### config.mk
export PLATFORM = ihp-sg13g2
export DESIGN_NAME = ram_arbiter_flat
export DESIGN_NICKNAME = d
export VERILOG_FILES = /design/src/rtl/ram_arb_pkg.sv /design/src/rtl/ram_arbiter_if.sv /design/src/rtl/rr_priority_picker.sv /design/src/rtl/ram_arbiter.sv /design/src/flat_wrapper.sv
export SDC_FILE = /design/constraint.sdc
export NUM_CORES = 1
export LEC_CHECK = 0
export BUFFER_PORTS_ARGS = -buffer_cell sg13g2_buf_2
export CAP_MARGIN = 5
export CORE_MARGIN = 22
export CORE_UTILIZATION = 37
export DETAILED_ROUTE_END_ITERATION = 8
export PLACE_DENSITY = 0.84
export SLEW_MARGIN = 30
export SYNTH_ARGS = -nofsm -noshare
export SYNTH_HDL_FRONTEND = slang
export SYNTH_SLANG_ARGS = --single-unit
### constraint.sdc
create_clock -name clk -period 1.7 [get_ports clk]
set_input_delay 0.34 -clock clk [delete_from_list [all_inputs] [get_ports clk]]
set_output_delay 0.34 -clock clk [all_outputs]
set_load 0.02 [all_outputs]
### src/rtl/ram_arb_pkg.sv
// Shared types and helpers for the shared-RAM arbiter.
package ram_arb_pkg;

  typedef enum logic {ARB, LOCKED} arb_state_t;

  // Index of the set bit in a one-hot vector (0 when the vector is empty).
  function automatic int unsigned onehot_to_idx(input logic [31:0] oh);
    int unsigned idx;
    idx = 0;
    for (int unsigned i = 0; i < 32; i++) begin
      if (oh[i[4:0]]) idx = i;
    end
    return idx;
  endfunction

endpackage

### src/rtl/ram_arbiter_if.sv
// Core-side and RAM-side buses of the shared-RAM arbiter.
interface ram_arbiter_if #(
  parameter int N_CORES    = 4,
  parameter int WIDTH      = 12,
  parameter int ADDR_WIDTH = 8
);
  logic [N_CORES-1:0]            core_req;
  logic [N_CORES-1:0]            core_wrEn;
  logic [N_CORES-1:0]            core_lock;
  logic [N_CORES*ADDR_WIDTH-1:0] core_addr;
  logic [N_CORES*WIDTH-1:0]      core_dataIn;
  logic [N_CORES-1:0]            core_gnt;
  logic [N_CORES-1:0]            core_rdValid;
  logic [WIDTH-1:0]              core_dataOut;
  logic                          ram_wrEn;
  logic [ADDR_WIDTH-1:0]         ram_addr;
  logic [WIDTH-1:0]              ram_dataIn;
  logic [WIDTH-1:0]              ram_dataOut;

  // Arbiter side.
  modport slave (
    input  core_req, core_wrEn, core_lock, core_addr, core_dataIn, ram_dataOut,
    output core_gnt, core_rdValid, core_dataOut, ram_wrEn, ram_addr, ram_dataIn
  );

  // Core array / RAM side.
  modport master (
    output core_req, core_wrEn, core_lock, core_addr, core_dataIn, ram_dataOut,
    input  core_gnt, core_rdValid, core_dataOut, ram_wrEn, ram_addr, ram_dataIn
  );
endinterface

### src/rtl/rr_priority_picker.sv
// Combinational round-robin picker: first requester at or above ptr, wrapping.
module rr_priority_picker
  import ram_arb_pkg::*;
#(
  parameter int N_CORES  = 4,
  parameter int ID_WIDTH = $clog2(N_CORES)
) (
  input  logic [N_CORES-1:0]  req,
  input  logic [ID_WIDTH-1:0] ptr,
  output logic [N_CORES-1:0]  gnt,
  output logic [ID_WIDTH-1:0] idx
);
  logic                found;
  logic [ID_WIDTH-1:0] c;

  // Rotating search starting at ptr; only the first hit is granted.
  always_comb begin
    gnt   = '0;
    found = 1'b0;
    c     = '0;
    for (int k = 0; k < N_CORES; k++) begin
      c = ID_WIDTH'((32'(ptr) + 32'(k)) % 32'(N_CORES));
      if (!found && req[c]) begin
        gnt[c] = 1'b1;
        found  = 1'b1;
      end
    end
    idx = ID_WIDTH'(onehot_to_idx(32'(gnt)));
  end
endmodule

### src/rtl/ram_arbiter.sv
// Shares one single-port, 1-cycle-read-latency RAM among N_CORES cores with
// round-robin grant, optional ownership lock and read-data return tagging.
module ram_arbiter
  import ram_arb_pkg::*;
#(
  parameter int N_CORES    = 4,
  parameter int WIDTH      = 12,
  parameter int DEPTH      = 256,
  parameter int ADDR_WIDTH = $clog2(DEPTH),
  parameter int ID_WIDTH   = $clog2(N_CORES)
) (
  input logic         clk,
  input logic         rstN,
  ram_arbiter_if.slave bus
);
  arb_state_t          state;
  logic [ID_WIDTH-1:0] rr_ptr;
  logic [ID_WIDTH-1:0] owner;
  logic                rd_pend;
  logic [ID_WIDTH-1:0] rd_tag;

  logic [N_CORES-1:0]  pick_gnt;
  logic [ID_WIDTH-1:0] pick_idx;
  logic [N_CORES-1:0]  gnt;
  logic [ID_WIDTH-1:0] gnt_idx;
  logic                any_gnt;
  logic [ID_WIDTH-1:0] next_ptr;

  rr_priority_picker #(
    .N_CORES (N_CORES),
    .ID_WIDTH(ID_WIDTH)
  ) u_picker (
    .req(bus.core_req),
    .ptr(rr_ptr),
    .gnt(pick_gnt),
    .idx(pick_idx)
  );

  // Zero-cycle grant: picker in ARB, owner only in LOCKED, nothing while in reset.
  always_comb begin
    gnt     = '0;
    gnt_idx = (state == ARB) ? pick_idx : owner;
    if (rstN) begin
      if (state == ARB) gnt = pick_gnt;
      else if (bus.core_req[owner]) gnt[owner] = 1'b1;
    end
    any_gnt  = |gnt;
    next_ptr = (gnt_idx == ID_WIDTH'(N_CORES - 1)) ? '0 : gnt_idx + ID_WIDTH'(1);
  end

  // RAM-side AND-OR mux of the granted core; all zero when nobody is granted.
  always_comb begin
    bus.ram_addr   = '0;
    bus.ram_dataIn = '0;
    bus.ram_wrEn   = 1'b0;
    for (int i = 0; i < N_CORES; i++) begin
      if (gnt[i]) begin
        bus.ram_addr   = bus.core_addr[i*ADDR_WIDTH +: ADDR_WIDTH];
        bus.ram_dataIn = bus.core_dataIn[i*WIDTH +: WIDTH];
        bus.ram_wrEn   = bus.core_wrEn[i];
      end
    end
  end

  // Read-return side: registered one-hot valid, data passes straight through.
  always_comb begin
    bus.core_rdValid = '0;
    if (rd_pend) bus.core_rdValid[rd_tag] = 1'b1;
    bus.core_gnt     = gnt;
    bus.core_dataOut = bus.ram_dataOut;
  end

  // Arbitration FSM, round-robin pointer, owner and read-pending flag.
  always_ff @(posedge clk or negedge rstN) begin
    if (!rstN) begin
      state   <= ARB;
      rr_ptr  <= '0;
      owner   <= '0;
      rd_pend <= 1'b0;
    end else begin
      rd_pend <= any_gnt & ~bus.core_wrEn[gnt_idx];
      case (state)
        ARB: begin
          if (any_gnt) begin
            rr_ptr <= next_ptr;
            if (bus.core_lock[gnt_idx]) begin
              owner <= gnt_idx;
              state <= LOCKED;
            end
          end
        end
        LOCKED: begin
          // The unlocking cycle's access is still granted above; leave afterwards.
          if (!bus.core_lock[owner]) state <= ARB;
        end
        default: state <= ARB;
      endcase
    end
  end

  // Read tag is datapath only; it is qualified by rd_pend.
  always_ff @(posedge clk) begin
    if (any_gnt) rd_tag <= gnt_idx;
  end
endmodule
### src/flat_wrapper.sv
// flat-port wrapper written by rule: the top's interface ports become plain ports
module ram_arbiter_flat import ram_arb_pkg::*;
#(
  parameter int N_CORES    = 4,
  parameter int WIDTH      = 12,
  parameter int DEPTH      = 256,
  parameter int ADDR_WIDTH = $clog2(DEPTH),
  parameter int ID_WIDTH   = $clog2(N_CORES)
)
  (clk, rstN, bus_core_req, bus_core_wrEn, bus_core_lock, bus_core_addr, bus_core_dataIn, bus_ram_dataOut, bus_core_gnt, bus_core_rdValid, bus_core_dataOut, bus_ram_wrEn, bus_ram_addr, bus_ram_dataIn);
  ram_arbiter_if #(.N_CORES(N_CORES), .WIDTH(WIDTH), .ADDR_WIDTH(ADDR_WIDTH)) bus_i ();
  input logic clk;
  input logic rstN;
  input wire logic [$bits(bus_i.core_req)-1:0] bus_core_req;
  input wire logic [$bits(bus_i.core_wrEn)-1:0] bus_core_wrEn;
  input wire logic [$bits(bus_i.core_lock)-1:0] bus_core_lock;
  input wire logic [$bits(bus_i.core_addr)-1:0] bus_core_addr;
  input wire logic [$bits(bus_i.core_dataIn)-1:0] bus_core_dataIn;
  input wire logic [$bits(bus_i.ram_dataOut)-1:0] bus_ram_dataOut;
  output wire logic [$bits(bus_i.core_gnt)-1:0] bus_core_gnt;
  output wire logic [$bits(bus_i.core_rdValid)-1:0] bus_core_rdValid;
  output wire logic [$bits(bus_i.core_dataOut)-1:0] bus_core_dataOut;
  output wire logic [$bits(bus_i.ram_wrEn)-1:0] bus_ram_wrEn;
  output wire logic [$bits(bus_i.ram_addr)-1:0] bus_ram_addr;
  output wire logic [$bits(bus_i.ram_dataIn)-1:0] bus_ram_dataIn;
  assign bus_i.core_req = bus_core_req;
  assign bus_i.core_wrEn = bus_core_wrEn;
  assign bus_i.core_lock = bus_core_lock;
  assign bus_i.core_addr = bus_core_addr;
  assign bus_i.core_dataIn = bus_core_dataIn;
  assign bus_i.ram_dataOut = bus_ram_dataOut;
  assign bus_core_gnt = bus_i.core_gnt;
  assign bus_core_rdValid = bus_i.core_rdValid;
  assign bus_core_dataOut = bus_i.core_dataOut;
  assign bus_ram_wrEn = bus_i.ram_wrEn;
  assign bus_ram_addr = bus_i.ram_addr;
  assign bus_ram_dataIn = bus_i.ram_dataIn;
  ram_arbiter #(.N_CORES(N_CORES), .WIDTH(WIDTH), .DEPTH(DEPTH), .ADDR_WIDTH(ADDR_WIDTH), .ID_WIDTH(ID_WIDTH)) u_core (.clk(clk), .rstN(rstN), .bus(bus_i));
endmodule
**Word level (Yosys, flattened, before mapping)**

Index checks and enable logic that the tools add are counted.

- Bitwise operators: 6
- Multiplexer cells: 60
- Equality and inequality tests: 1
- Reductions and logical operators: 15
- $add $sub $neg: 4
- Order comparisons: 13

Operators with widths:

| operator | number |
|---|---|
| $mux W12 | 4 |
| $mux W4 | 8 |
| $mux W8 | 4 |
| $mux W1 | 25 |
| $lt A2 B3 Y1 const B | 7 |
| $bmux W1 S2 | 8 |
| $demux W1 S2 | 6 |
| $ge A2 B1 Y1 const B | 6 |
| $or A4 B4 Y4 | 3 |
| $logic_and A1 B1 Y1 | 9 |
| $mux W2 | 4 |
| $add A2 B1 Y2 const B | 2 |
| $add A2 B2 Y2 const B | 2 |
| $reduce_or A4 Y1 | 1 |
| $logic_not A1 Y1 | 3 |
| $reduce_and A3 Y1 | 1 |
| $eq A2 B2 Y1 const B | 1 |
| $not A1 Y1 | 2 |
| $pmux W1 S2 | 1 |
| $reduce_and A2 Y1 | 1 |
| $and A1 B1 Y1 | 1 |

- Output and inout bits: 41
- Word-level logic and storage cells: 104
- Input port bits: 106
- Register bits after elaboration: 8

**Depth between registers and ports, before layout**

Gate-level depths: netlist of the first run.

- Word-level depth: 21
- Gate-level depth with buffers: 8
- Depth with buffers taken out: 7

**By module**

A second synthesis of the first run with hierarchy kept.

- Cell total of the unflattened synthesis: 202
- Area total of the unflattened synthesis: 2,422.2 um^2

By module, submodules not included:

| module | cells an instance | area an instance (um^2) | times used |
|---|---|---|---|
| ram_arbiter | 171 | 2,108.3 | 1 |
| rr_priority_picker | 31 | 313.9 | 1 |

**Worst setup path after synthesis of the first run**

OpenSTA, ideal clock, no wires.

- Kind: input -> output
- Start point: in bus_core_req[3]
- End point: out bus_ram_addr[0]
- Path buffers: 1
- Required time: 1.360 ns
- Stages on the path: 7
- Data arrival time: 1.272 ns
- Setup slack: 0.088 ns
- Path through: or2_1 a221oi_1 nand2_1 a21oi_2 buf_1 a22oi_1 nand2_1

- Elaborated cells between the ends (all ways): 33

RTL lines:

| element | RTL line | RTL |
|---|---|---|
| from (decl) | flat_wrapper.sv:14 | `input wire logic [$bits(bus_i.core_req)-1:0] bus_core_req;` |
| $bmux W1 S2 | rr_priority_picker.sv:23 | `if (!found && req[c]) begin` |
| $mux W1 (not written as such) | rr_priority_picker.sv:23 |  |
| $mux W1 | rr_priority_picker.sv:23 |  |
| $logic_not A1 Y1 | rr_priority_picker.sv:23 |  |
| $logic_and A1 B1 Y1 | rr_priority_picker.sv:23 |  |
| $mux W1 | rr_priority_picker.sv:23 |  |
| $logic_not A1 Y1 | rr_priority_picker.sv:23 |  |
| $logic_and A1 B1 Y1 | rr_priority_picker.sv:23 |  |
| $mux W1 | rr_priority_picker.sv:23 |  |
| $logic_not A1 Y1 | rr_priority_picker.sv:23 |  |
| $logic_and A1 B1 Y1 | rr_priority_picker.sv:23 |  |
| $mux W4 | rr_priority_picker.sv:23 |  |
| $mux W4 * | ram_arbiter.sv:44 | `if (state == ARB) gnt = pick_gnt;` |
| $mux W4 * | ram_arbiter.sv:43 | `if (rstN) begin` |
| named net bus_core_gnt[1] | flat_wrapper.sv:20 | `output wire logic [$bits(bus_i.core_gnt)-1:0] bus_core_gnt;` |
| $mux W8 * (3 in a row) | ram_arbiter.sv:57 | `if (gnt[i]) begin` |
| to (decl) | flat_wrapper.sv:24 | `output wire logic [$bits(bus_i.ram_addr)-1:0] bus_ram_addr;` |

The timed path passes the listed nets; every way through them passes the cells marked *. The select of a mux whose other input is x is not followed.

**Final worst setup path of the first run**

- Start point: in bus_core_req[2]
- End point: out bus_ram_dataIn[4]

- Cells in the longest elaborated chain, start to end: 18
- Elaborated cells between the ends (all ways): 33

RTL lines:

| element | RTL line | RTL |
|---|---|---|
| $bmux W1 S2 | rr_priority_picker.sv:23 |  |
| $mux W1 (not written as such) | rr_priority_picker.sv:23 |  |
| $mux W1 | rr_priority_picker.sv:23 |  |
| $logic_not A1 Y1 | rr_priority_picker.sv:23 |  |
| $logic_and A1 B1 Y1 | rr_priority_picker.sv:23 |  |
| $mux W1 | rr_priority_picker.sv:23 |  |
| $logic_not A1 Y1 | rr_priority_picker.sv:23 |  |
| $logic_and A1 B1 Y1 | rr_priority_picker.sv:23 |  |
| $mux W1 | rr_priority_picker.sv:23 |  |
| $logic_not A1 Y1 | rr_priority_picker.sv:23 |  |
| $logic_and A1 B1 Y1 | rr_priority_picker.sv:23 |  |
| $mux W4 | rr_priority_picker.sv:23 |  |
| $mux W4 * | ram_arbiter.sv:44 |  |
| $mux W4 * | ram_arbiter.sv:43 |  |
| $mux W12 (3 in a row) | ram_arbiter.sv:57 |  |
| $mux W12 * | ram_arbiter.sv:57 |  |
| to (decl) | flat_wrapper.sv:25 | `output wire logic [$bits(bus_i.ram_dataIn)-1:0] bus_ram_dataIn;` |

Mark *: on every way between the ends. The rest lies on a longest branch, timed or not. The select of a mux whose other input is x is not followed.

==> flow_summary.yaml, run 1 <==
clock_tree:
  cts_tree: "built"
  clock_sinks: 8
  path_clk_slew_ps: 30
  numCtsBuffers: 3
  cts_hold_repair.buffers: 0
  htree_levels: 1
  cts_root_buf: "buf_4"
  insertion_delay_ps: 160
  cts_buffer_depth: 2
run:
  maxCapViolCount: 0
power:
  p_leak_nw: 137
  ir_drop_uv: 11500
  powerDensity_nw_per_um2: 541
timing:
  finalSetupTns_ps: 0
  finalSetupViolCount: 0
  period_minus_slack_ps: 1690
  drv_fanout: 0
  worst_pin_slew_ps: 208
  skew_ps: 2.24
  rsz0062_at_grt: "yes"
  hold_viol_final: 0
  drv_slew: 0
  post-route-period-util_pct: 99.6
  fmax_ghz: 0.590
  max_slew_margin_pct: 91.7
route:
  drc_errors: 0
  wl_per_cell_um: 28.2
  wl_metal3_um: 3450
  vias: 1819
  wl_metal2_um: 5240
  postRouteAntennaNets: 0
  avgViaCountPerCell: 5.77
  drt_wl_total_um: 8890
  first_pass_iters: 4
  wl_metal4_um: 205
  initialDrtViolationCount: 79
placed_design:
  routabilityCongestion: 0.613
  port_buffers: 122
  dpl_cell_area_sq_um: 3270
  hpwl_um: 7470
  place_inst: 305
setup_path:
  crit_path_max_fanout: 7
  worst-setup-path-type: "in -> out"
  critPathCaptureType: "primary output"
  crit_arrival_ps: 1350
  setup.worst_path.start_class: "primary input"
  worstPathRequired_ps: 1360
die:
  core_sq_um: 5270
  die_h_um: 118
  start_util_pct: 38.3
  io_pins: 147
  tap_cells: 0
  die_w_um: 118
  rows: 19
  dieArea_sq_um: 13900
synth:
  ys_ff_latch: 8
  synth_common_cells: "a22oi_1, nand2_1, buf_1"
  ys_warn_count: 1
  yosys.area.top_type: "a22oi_1"
  synth_ff_type: "dfrbpq_1"
  yosysMostFrequentCell: "a22oi_1"
  synthTopCellsByArea: "a22oi_1, dfrbpq_1, nand2_1, buf_1, nor2_1"
  yosysSeqAreaShare_pct: 19.4
  netlist_area_sq_um: 2020
  syn-instance-count: 177
  post-synth-top-area-fraction_pct: 22.6
  synth_cell_types: 28
  avgSynthCellArea_sq_um: 11.4
global_routing:
  grt_first_pass_wirelength_um: 12300
  grt_pass1_vias: 1732
  grt_max_degree: 9
  grtUsageTotal_pct: 8.24
  antenna_found_initial: 0
  overflow: 0
cells_and_area:
  stdcell_area_sq_um: 3610
  area_delta_synth_final_pct: 79.1
  diodes: 0
  n_fill_cell: 283
  drive_above_1_share_pct: 49.5
  fin_cells: 315
  fin_nets: 423
status:
  outcome: "finished clean"
min_path:
  min_path_type: "reg -> reg"
-- metal layers --
layer   track usage [%]  share of wire, %  vias to the layer above
Metal5                0                 0                        -
Metal4                0               2.3                        0
Metal3             11.7                39                       59
Metal2             22.7                59                      836
Metal1                -                 -                      924
-- final cells by class --
cell class / instances / area (sq um) / share of cell area [%]
tie: 2 / 14.5 / 0.402
timing repair buffer: 157 / 1670 / 46.3
multi-input combinational: 138 / 1450 / 40.0
sequential: 8 / 396 / 10.9
clock buffer: 3 / 43.5 / 1.20
inverter: 7 / 39.9 / 1.10
-- registers in the layout, summed over array words and instances (netlist names) --
register and flops:
u_core.owner 2, u_core.rd_tag 2, u_core.rr_ptr 2, u_core.rd_pend 1, u_core.state 1
-- path summary, 6_finish.rpt --
kind | start | end | slack (ps) | depth (start not counted)
min | u_core.rd_tag[0] | u_core.rd_tag[0] | 330 | 2
min in group asynchronous | rstN | u_core.rd_pend | 380 | 1
min reg2reg | u_core.rd_tag[0] | u_core.rd_tag[0] | 330 | 2
max | bus_core_req[2] | bus_ram_dataIn[4] | 6 | 11
max reg2reg | u_core.rr_ptr[1] | u_core.owner[0] | 180 | 10
max in group asynchronous | rstN | u_core.rr_ptr[0] | 1120 | 2
-- report_power, final --
part           switching (W)  internal, W
registers          0.0000740     0.000382
logic               0.000684     0.000709
clock network      0.0000420    0.0000645
total               0.000800      0.00116
-- stage by stage --
step | utilization [%] | hold slack [ps] | power [W] | setup WS (ps)
after floorplan | - | 294 | 0.00121 | 87.6
after global placement | 62.1 | 312 | 0.00167 | 18.5
after detailed placement | 62.1 | 318 | 0.00170 | -24.7
after CTS | 63.0 | 328 | 0.00181 | -24.2
after global routing | 68.5 | 344 | 0.00207 | -61.9
final | 68.5 | 332 | 0.00196 | 6.14
-- logic make-up after synthesis --
logic type             synth area share (%)
multiplexers                           6.48
other                                 0.360
XOR/XNOR                              0.720
AO/OA/AOI/OAI                          32.3
buffers and inverters                  10.2
AND/OR/NAND/NOR                        30.5
flip-flops                             19.4
-- placed cells by master (no fill, tap or decap), drive strengths merged --
master and instances:
and2 5, nand2b 4, o21ai 5, xnor2 1
or4 1, buf 160, nor4 2, a21o 3
a21oi 7, and3 2, a22oi 42, mux2 3
nand2 31, nand4 1, nor2b 5, inv 7
or3 2, dfrbpq 8, tiehi 2, nor2 11
nor3 3, mux4 2, nand3 3, a221oi 3
or2 2
-- what timing repair did --
item / 4_1_cts / 5_1_grt
cloned: 0 / 0
pin swaps: 1 / 19
setup endpoints to repair: 13 / 21
resized for setup: 1 / 26
setup buffers: 0 / 7
-- worst max-delay path, stage by stage --
cell	delay [ps]
buf_2	60
buf_2	110
nor2b_1	120
o21ai_1	120
nor2_2	100
nor2b_2	50
buf_8	90
buf_1	80
a22oi_1	100
nand2_1	70
buf_2	110
(Power assumes the default switching activity.)
==> run 2: changes to the inputs <==
--- a/config.mk
+++ b/config.mk
@@ -8,10 +8,11 @@
 export BUFFER_PORTS_ARGS = -buffer_cell sg13g2_buf_2
 export CAP_MARGIN = 5
 export CORE_MARGIN = 22
-export CORE_UTILIZATION = 37
+export CORE_UTILIZATION = 40
 export DETAILED_ROUTE_END_ITERATION = 8
 export PLACE_DENSITY = 0.84
 export SLEW_MARGIN = 30
 export SYNTH_ARGS = -nofsm -noshare
 export SYNTH_HDL_FRONTEND = slang
+export SYNTH_HIERARCHICAL = 1
 export SYNTH_SLANG_ARGS = --single-unit
==> constraint.sdc (replaced) <==
create_clock -name clk -period 1.65 [get_ports clk]
set_input_delay 0.33 -clock clk [delete_from_list [all_inputs] [get_ports clk]]
set_output_delay 0.33 -clock clk [all_outputs]
set_load 0.02 [all_outputs]
==> run 2 against run 1 <==
The flow now finishes with violations (setup timing). Sequential power grew 6.8%. Register-to-register slack gained 40 ps. Via count grew 11%. Wire length grew 11%. Hold slack gained 25 ps. Clock power is essentially flat. Non-clock buffer count grew 20. Worst setup slack lost 190 ps. Utilization grew 0.73 points. Critical path depth grew 1. Total power grew 7.3%. Critical path type unchanged. Largest cell class is now multi-input combinational cells. Largest power group unchanged.
==> flow_summary.yaml, run 2 <==
die:
  io_pins: 147
  die_h_um: 122
  start_util_pct: 41.5
  core_sq_um: 5840
  rows: 20
  die_w_um: 122
  dieArea_sq_um: 14800
  tap_cells: 0
clock_tree:
  htree_levels: 1
  cts_tree: "built"
  numCtsBuffers: 3
  insertion_delay_ps: 160
  cts_hold_repair.buffers: 0
  clock_sinks: 8
  cts_buffer_depth: 2
  cts_root_buf: "buf_4"
  path_clk_slew_ps: 30
timing:
  worst_pin_slew_ps: 198
  hold_viol_final: 0
  drv_fanout: 0
  post-route-period-util_pct: 111
  finalSetupViolCount: 21
  max_slew_margin_pct: 92.1
  setup_ws_ps: -186
  drv_slew: 0
  fmax_ghz: 0.545
  skew_ps: 2.84
  period_minus_slack_ps: 1840
  rsz0062_at_grt: "yes"
route:
  first_pass_iters: 4
  drc_errors: 0
  initialDrtViolationCount: 126
  wl_metal3_um: 3970
  drt_wl_total_um: 9850
  wl_per_cell_um: 27.6
  vias: 2022
  wl_metal4_um: 450
  postRouteAntennaNets: 0
  wl_metal2_um: 5430
  avgViaCountPerCell: 5.66
synth:
  netlist_area_sq_um: 2420
  synth_cell_types: 30
  synthTopCellsByArea: "dfrbpq_1, a221oi_1, nor2_1, nor3_1, mux2_1"
  synth_common_cells: "nor2_1, a221oi_1, nor3_1"
  yosysMostFrequentCell: "nor2_1"
  ys_ff_latch: 8
  syn-instance-count: 202
  yosysSeqAreaShare_pct: 16.2
  ys_warn_count: 5
  avgSynthCellArea_sq_um: 12.0
  post-synth-top-area-fraction_pct: 16.2
  yosys.area.top_type: "dfrbpq_1"
  synth_ff_type: "dfrbpq_1"
setup_path:
  worstPathRequired_ps: 1320
  setup.worst_path.start_class: "primary input"
  critPathCaptureType: "primary output"
  crit_arrival_ps: 1510
  worstRegToRegCells: 10
  worst-setup-path-type: "in -> out"
  crit_path_max_fanout: 5
min_path:
  holdPathStages: 1
  min_path_type: "reg -> reg"
cells_and_area:
  fin_cells: 357
  final_common_cell: "buf_2"
  diodes: 0
  stdcell_area_sq_um: 4050
  fin_nets: 465
  drive_above_1_share_pct: 51.8
  reg_top3: "u_core/owner (2), u_core/rd_tag (2), u_core/rr_ptr (2)"
  area_delta_synth_final_pct: 67.0
  final_cell_mix: "buf_2, nor2_1, buf_1, a221oi_1, nor3_2"
  n_fill_cell: 316
status:
  outcome: "finished, violations left"
  violations: "setup timing"
global_routing:
  grt_pass1_vias: 1997
  antenna_found_initial: 0
  grtUsageTotal_pct: 8.56
  grt_max_degree: 9
  grt_first_pass_wirelength_um: 13600
  overflow: 0
power:
  powerDensity_nw_per_um2: 519
  ir_drop_uv: 3670
  p_leak_nw: 143
placed_design:
  place_inst: 347
  port_buffers: 122
  dpl_cell_area_sq_um: 3800
  routabilityCongestion: 0.608
  hpwl_um: 8360
run:
  maxCapViolCount: 0
run 2: cell count changes after synthesis, sizes merged, moves of 2 or more:
cell,before,now
a21o,3,5
a221oi,3,25
a22oi,42,0
and2,5,3
buf,23,26
inv,7,12
mux2,3,7
nand2,31,3
nand2b,4,6
nor2,11,50
nor3,3,26
o21ai,5,7
or2,2,0
run 2: final cells by class:
cell class	instances	area, sq um	area share, %
clock buffer	3	43.5	1.08
multi-input combinational	155	1850	45.7
timing repair buffer	177	1680	41.4
tie	2	14.5	0.359
inverter	12	68.9	1.70
sequential	8	396	9.78
run 2: cell families after synthesis:
family | share of synthesized area [%]
flops | 16.2
mux | 9.96
buf+inv | 14.8
xor+xnor | 0.599
other cells | 0.300
compound gates | 23.1
simple gates | 35.1
run 2: metrics by stage:
stage | util (%) | TNS (ps) | hold slack [ps] | total power [W] | setup WS (ps)
after floorplan | - | 0 | 318 | 0.00148 | 15.7
after global placement | 65.1 | -3270 | 333 | 0.00189 | -168
after detailed placement | 65.1 | -3740 | 351 | 0.00192 | -215
after CTS | 68.4 | -3070 | 360 | 0.00205 | -171
after global routing | 69.3 | -5420 | 365 | 0.00222 | -299
final | 69.3 | -3100 | 357 | 0.00210 | -186
run 2: where the power goes:
part	internal (W)	switching, W
Combinational	0.000746	0.000760
Clock	0.0000663	0.0000386
Sequential	0.000401	0.0000855
Total	0.00121	0.000884
run 2: worst paths after layout:
| path | slack, ps | to | startpoint |
|---|---|---|---|
| setup / recovery | -190 | bus_ram_addr[5] | bus_core_req[2] |
| hold / removal | 360 | u_core/rr_ptr[0] | u_core/rr_ptr[0] |
| setup reg to reg | 220 | u_core/rd_pend | u_core/rr_ptr[0] |
| hold reg to reg | 360 | u_core/rr_ptr[0] | u_core/rr_ptr[0] |
| max in group asynchronous | 1060 | u_core/owner[0] | rstN |
| min in group asynchronous | 570 | u_core/rr_ptr[1] | rstN |
run 2: critical path, cell delays in order:
cell and delay [ps]:
buf_16 60, a21o_1 120, a221oi_1 140, nand2b_1 90, o21ai_1 60, buf_2 110
nor3_2 30, buf_2 100, buf_2 90, a221oi_1 180, nor3_2 70, buf_2 110
run 2: metal layers:
metal	share of wire [%]	GRT usage [%]
Metal2	55	22.2
Metal4	4.6	0.896
Metal5	0	0
Metal3	40	12.5
run 2: what timing repair did:
action                     CTS  global route
pin swaps                   34            15
gates cloned                 0             0
setup buffers                4             3
gates resized for setup     19             9
setup endpoints to repair   22            22
==> run 3: changes to the inputs <==
--- a/config.mk
+++ b/config.mk
@@ -5,12 +5,13 @@
 export SDC_FILE = /design/constraint.sdc
 export NUM_CORES = 1
 export LEC_CHECK = 0
+export ABC_AREA = 1
 export BUFFER_PORTS_ARGS = -buffer_cell sg13g2_buf_2
 export CAP_MARGIN = 5
 export CORE_MARGIN = 22
-export CORE_UTILIZATION = 40
+export CORE_UTILIZATION = 45
 export DETAILED_ROUTE_END_ITERATION = 8
-export PLACE_DENSITY = 0.84
+export PLACE_DENSITY = 0.85
 export SLEW_MARGIN = 30
 export SYNTH_ARGS = -nofsm -noshare
 export SYNTH_HDL_FRONTEND = slang
==> run 3 against run 2 <==
The run still ends with setup timing unresolved. Wire length grew 62%. Largest power group unchanged. Critical endpoint is now bus_ram_dataIn[7]. Highest routed layer unchanged. Sequential power grew 3%. Design area grew 46%. Clock skew rose by 1.9 ps. Global-route usage up 2.0 points.
==> flow_summary.yaml, run 3 <==
placed_design:
  pre_cts_slack_ps: -474
  dpl_cell_area_sq_um: 4950
  port_buffers: 122
  routabilityCongestion: 0.607
  hpwl_um: 10400
global_routing:
  antenna_found_initial: 0
  grt_first_pass_wirelength_um: 19600
  grtUsageTotal_pct: 10.5
  grt_pass1_vias: 2900
  overflow: 0
  grt_max_degree: 9
clock_tree:
  cts_tree: "built"
  insertion_delay_ps: 170
  path_clk_slew_ps: 40
  cts_root_buf: "buf_4"
  clock_sinks: 8
  htree_levels: 1
  cts_buffer_depth: 2
  numCtsBuffers: 3
synth:
  yosysMostFrequentCell: "nand2_1"
  synthTopCellsByArea: "nand2_1, nand3_1, dfrbpq_1, a21oi_1, o21ai_1"
  ys_ff_latch: 8
  yosysSeqAreaShare_pct: 12.0
  syn-instance-count: 342
  synth_common_cells: "nand2_1, nand3_1, a21oi_1"
  netlist_area_sq_um: 3270
  avgSynthCellArea_sq_um: 9.57
  yosys.area.top_type: "nand2_1"
  post-synth-top-area-fraction_pct: 19.5
  synth_ff_type: "dfrbpq_1"
  synth_cell_types: 25
  ys_warn_count: 5
route:
  wl_metal2_um: 7900
  initialDrtViolationCount: 393
  postRouteAntennaNets: 0
  drt_wl_total_um: 15900
  vias: 3436
  avgViaCountPerCell: 6.27
  wl_metal3_um: 5800
  first_pass_iters: 5
  wl_per_cell_um: 29.1
  drc_errors: 0
  wl_metal4_um: 2250
power:
  ir_drop_uv: 15500
  clock_power_share_pct: 2.2
  powerDensity_nw_per_um2: 948
  p_leak_nw: 150
  sw_frac_of_total_pct: 48.6
  p_comb_share_pct: 88.9
  power_frac_seq_pct: 8.9
  p_int_w: 0.00288
  switchingPower_w: 0.00272
timing:
  drv_fanout: 0
  finalSetupViolCount: 33
  period_minus_slack_ps: 2490
  drv_slew: 0
  max_slew_margin_pct: 92.4
  fmax_ghz: 0.401
  worst_pin_slew_ps: 191
  setup_ws_ps: -844
  rsz0062_at_grt: "yes"
  post-route-period-util_pct: 151
  hold_viol_final: 0
  skew_ps: 4.77
die:
  die_h_um: 129
  core_sq_um: 7070
  rows: 22
  start_util_pct: 46.3
  io_pins: 147
  die_w_um: 129
  tap_cells: 0
  dieArea_sq_um: 16700
setup_path:
  critPathCaptureType: "primary output"
  rr_startpoint: "u_core/rr_ptr[0]"
  setup.worst_path.start_class: "flip-flop"
  rrSetupSlack_ps: -560
  reg2reg_to: "u_core/rr_ptr[1]"
  crit_arrival_ps: 2160
  worstPathRequired_ps: 1320
  crit_path_max_fanout: 7
  worstRegToRegCells: 22
  worst-setup-path-type: "reg -> out"
cells_and_area:
  drive_above_1_share_pct: 46.7
  fin_nets: 655
  reg_top3: "u_core/owner (2), u_core/rd_tag (2), u_core/rr_ptr (2)"
  diodes: 0
  final_common_cell: "buf_2"
  final_cell_mix: "buf_2, buf_1, nand2_1, nand3_1, nand2_2"
  area_delta_synth_final_pct: 80.6
  stdcell_area_sq_um: 5910
min_path:
  holdPathStages: 2
  hp-start: "u_core/rd_tag[1]"
  min_path_type: "reg -> reg"
  hold_end: "u_core/rd_tag[1]"
run:
  maxCapViolCount: 0
status:
  violations: "setup timing"
  outcome: "finished, violations left"
-- run 3: cell types whose count changed after synthesis, sizes merged, moves of 5 or more --
cell    previous run  this run
a21oi              7        28
nand3b             0        11
mux2               7         0
a221oi            25         1
nand3              2        48
nor3              26         4
nand2b             6        12
o21ai              7        23
inv               12        26
nor2              50        24
a21o               5         0
buf               26        31
nand2              3       100
nor2b              5        16
-- run 3: repair_timing --
action	CTS	global route
pin swaps	11	18
resized for setup	62	37
setup buffers	22	10
hold buffers	0	0
setup endpoints to repair	33	33
-- run 3: kinds of logic (layout without fill, tap and decap cells) --
family | Yosys count | after routing | share of synthesized area [%]
xor gates and xnor gates | 2 | 2 | 0.887
DFF | 8 | 8 | 12.0
other | 1 | 2 | 0.222
and+or+nand+nor | 222 | 222 | 58.3
buffers and inverters | 57 | 262 | 14.0
AOI/OAI and AO/OA | 52 | 52 | 14.6
-- run 3: how the worst max path moves through the flow --
stage                                    end  cells after the start              from  slack, ps
final                      bus_ram_dataIn[7]                     19  u_core/rr_ptr[0]       -840
after global placement       bus_ram_addr[7]                     19   bus_core_req[1]       -400
after floorplan              bus_ram_addr[7]                     16   bus_core_req[0]       -210
after detailed placement   bus_ram_dataIn[7]                     18   bus_core_req[1]       -470
after global routing       bus_ram_dataIn[7]                     20  u_core/rr_ptr[0]       -970
after CTS                 bus_ram_dataIn[10]                     20  u_core/rr_ptr[0]       -510
-- run 3: metal layers --
metal | up-vias | share of wire (%) | track usage [%]
Metal5 | - | 0 | 0
Metal2 | 1576 | 50 | 29.9
Metal4 | 0 | 14 | 0.290
Metal3 | 337 | 36 | 14.1
Metal1 | 1523 | - | -
-- run 3: power by group through the flow --
stage                     Clock, W  Combinational (W)  Sequential [W]
final                     0.000123            0.00498        0.000501
after global routing      0.000133            0.00523        0.000507
after CTS                 0.000119            0.00424        0.000491
after detailed placement         0            0.00340        0.000494
after global placement           0            0.00329        0.000488
after floorplan                  0            0.00222        0.000458
-- run 3: per-stage QoR --
step                util [%]  hold WS [ps]  power (W)  instances  setup TNS (ps)
finish                  83.6           371    0.00560        548          -21220
detailed placement      70.1           353    0.00389        516          -12800
floorplan                  -           287    0.00268        343           -3970
global placement        70.1           339    0.00378        516          -10530
global route            83.6           387    0.00587        548          -25290
CTS                     79.3           350    0.00485        540          -12680
-- run 3: layout make-up --
| cell class | count | area (sq um) |
|---|---|---|
| multi-input combinational | 276 | 2660 |
| timing repair buffer | 232 | 2590 |
| fill | 237 | 1160 |
| sequential | 8 | 396 |
| inverter | 26 | 196 |
| clock buffer | 4 | 50.8 |
| tie | 2 | 14.5 |
-- run 3: critical path, stage by stage (launching register included) --
cell	delay, ps
dfrbpq_2	230
buf_2	120
nand2_2	40
nand2_1	100
nand2_1	70
nand2_1	90
nor2_2	140
nand3_1	100
nand2_1	70
nor2_2	50
inv_2	30
inv_2	30
o21ai_1	170
nand2_2	130
buf_8	120
buf_1	80
nand2_1	50
nand3_1	140
a21oi_2	110
buf_2	120
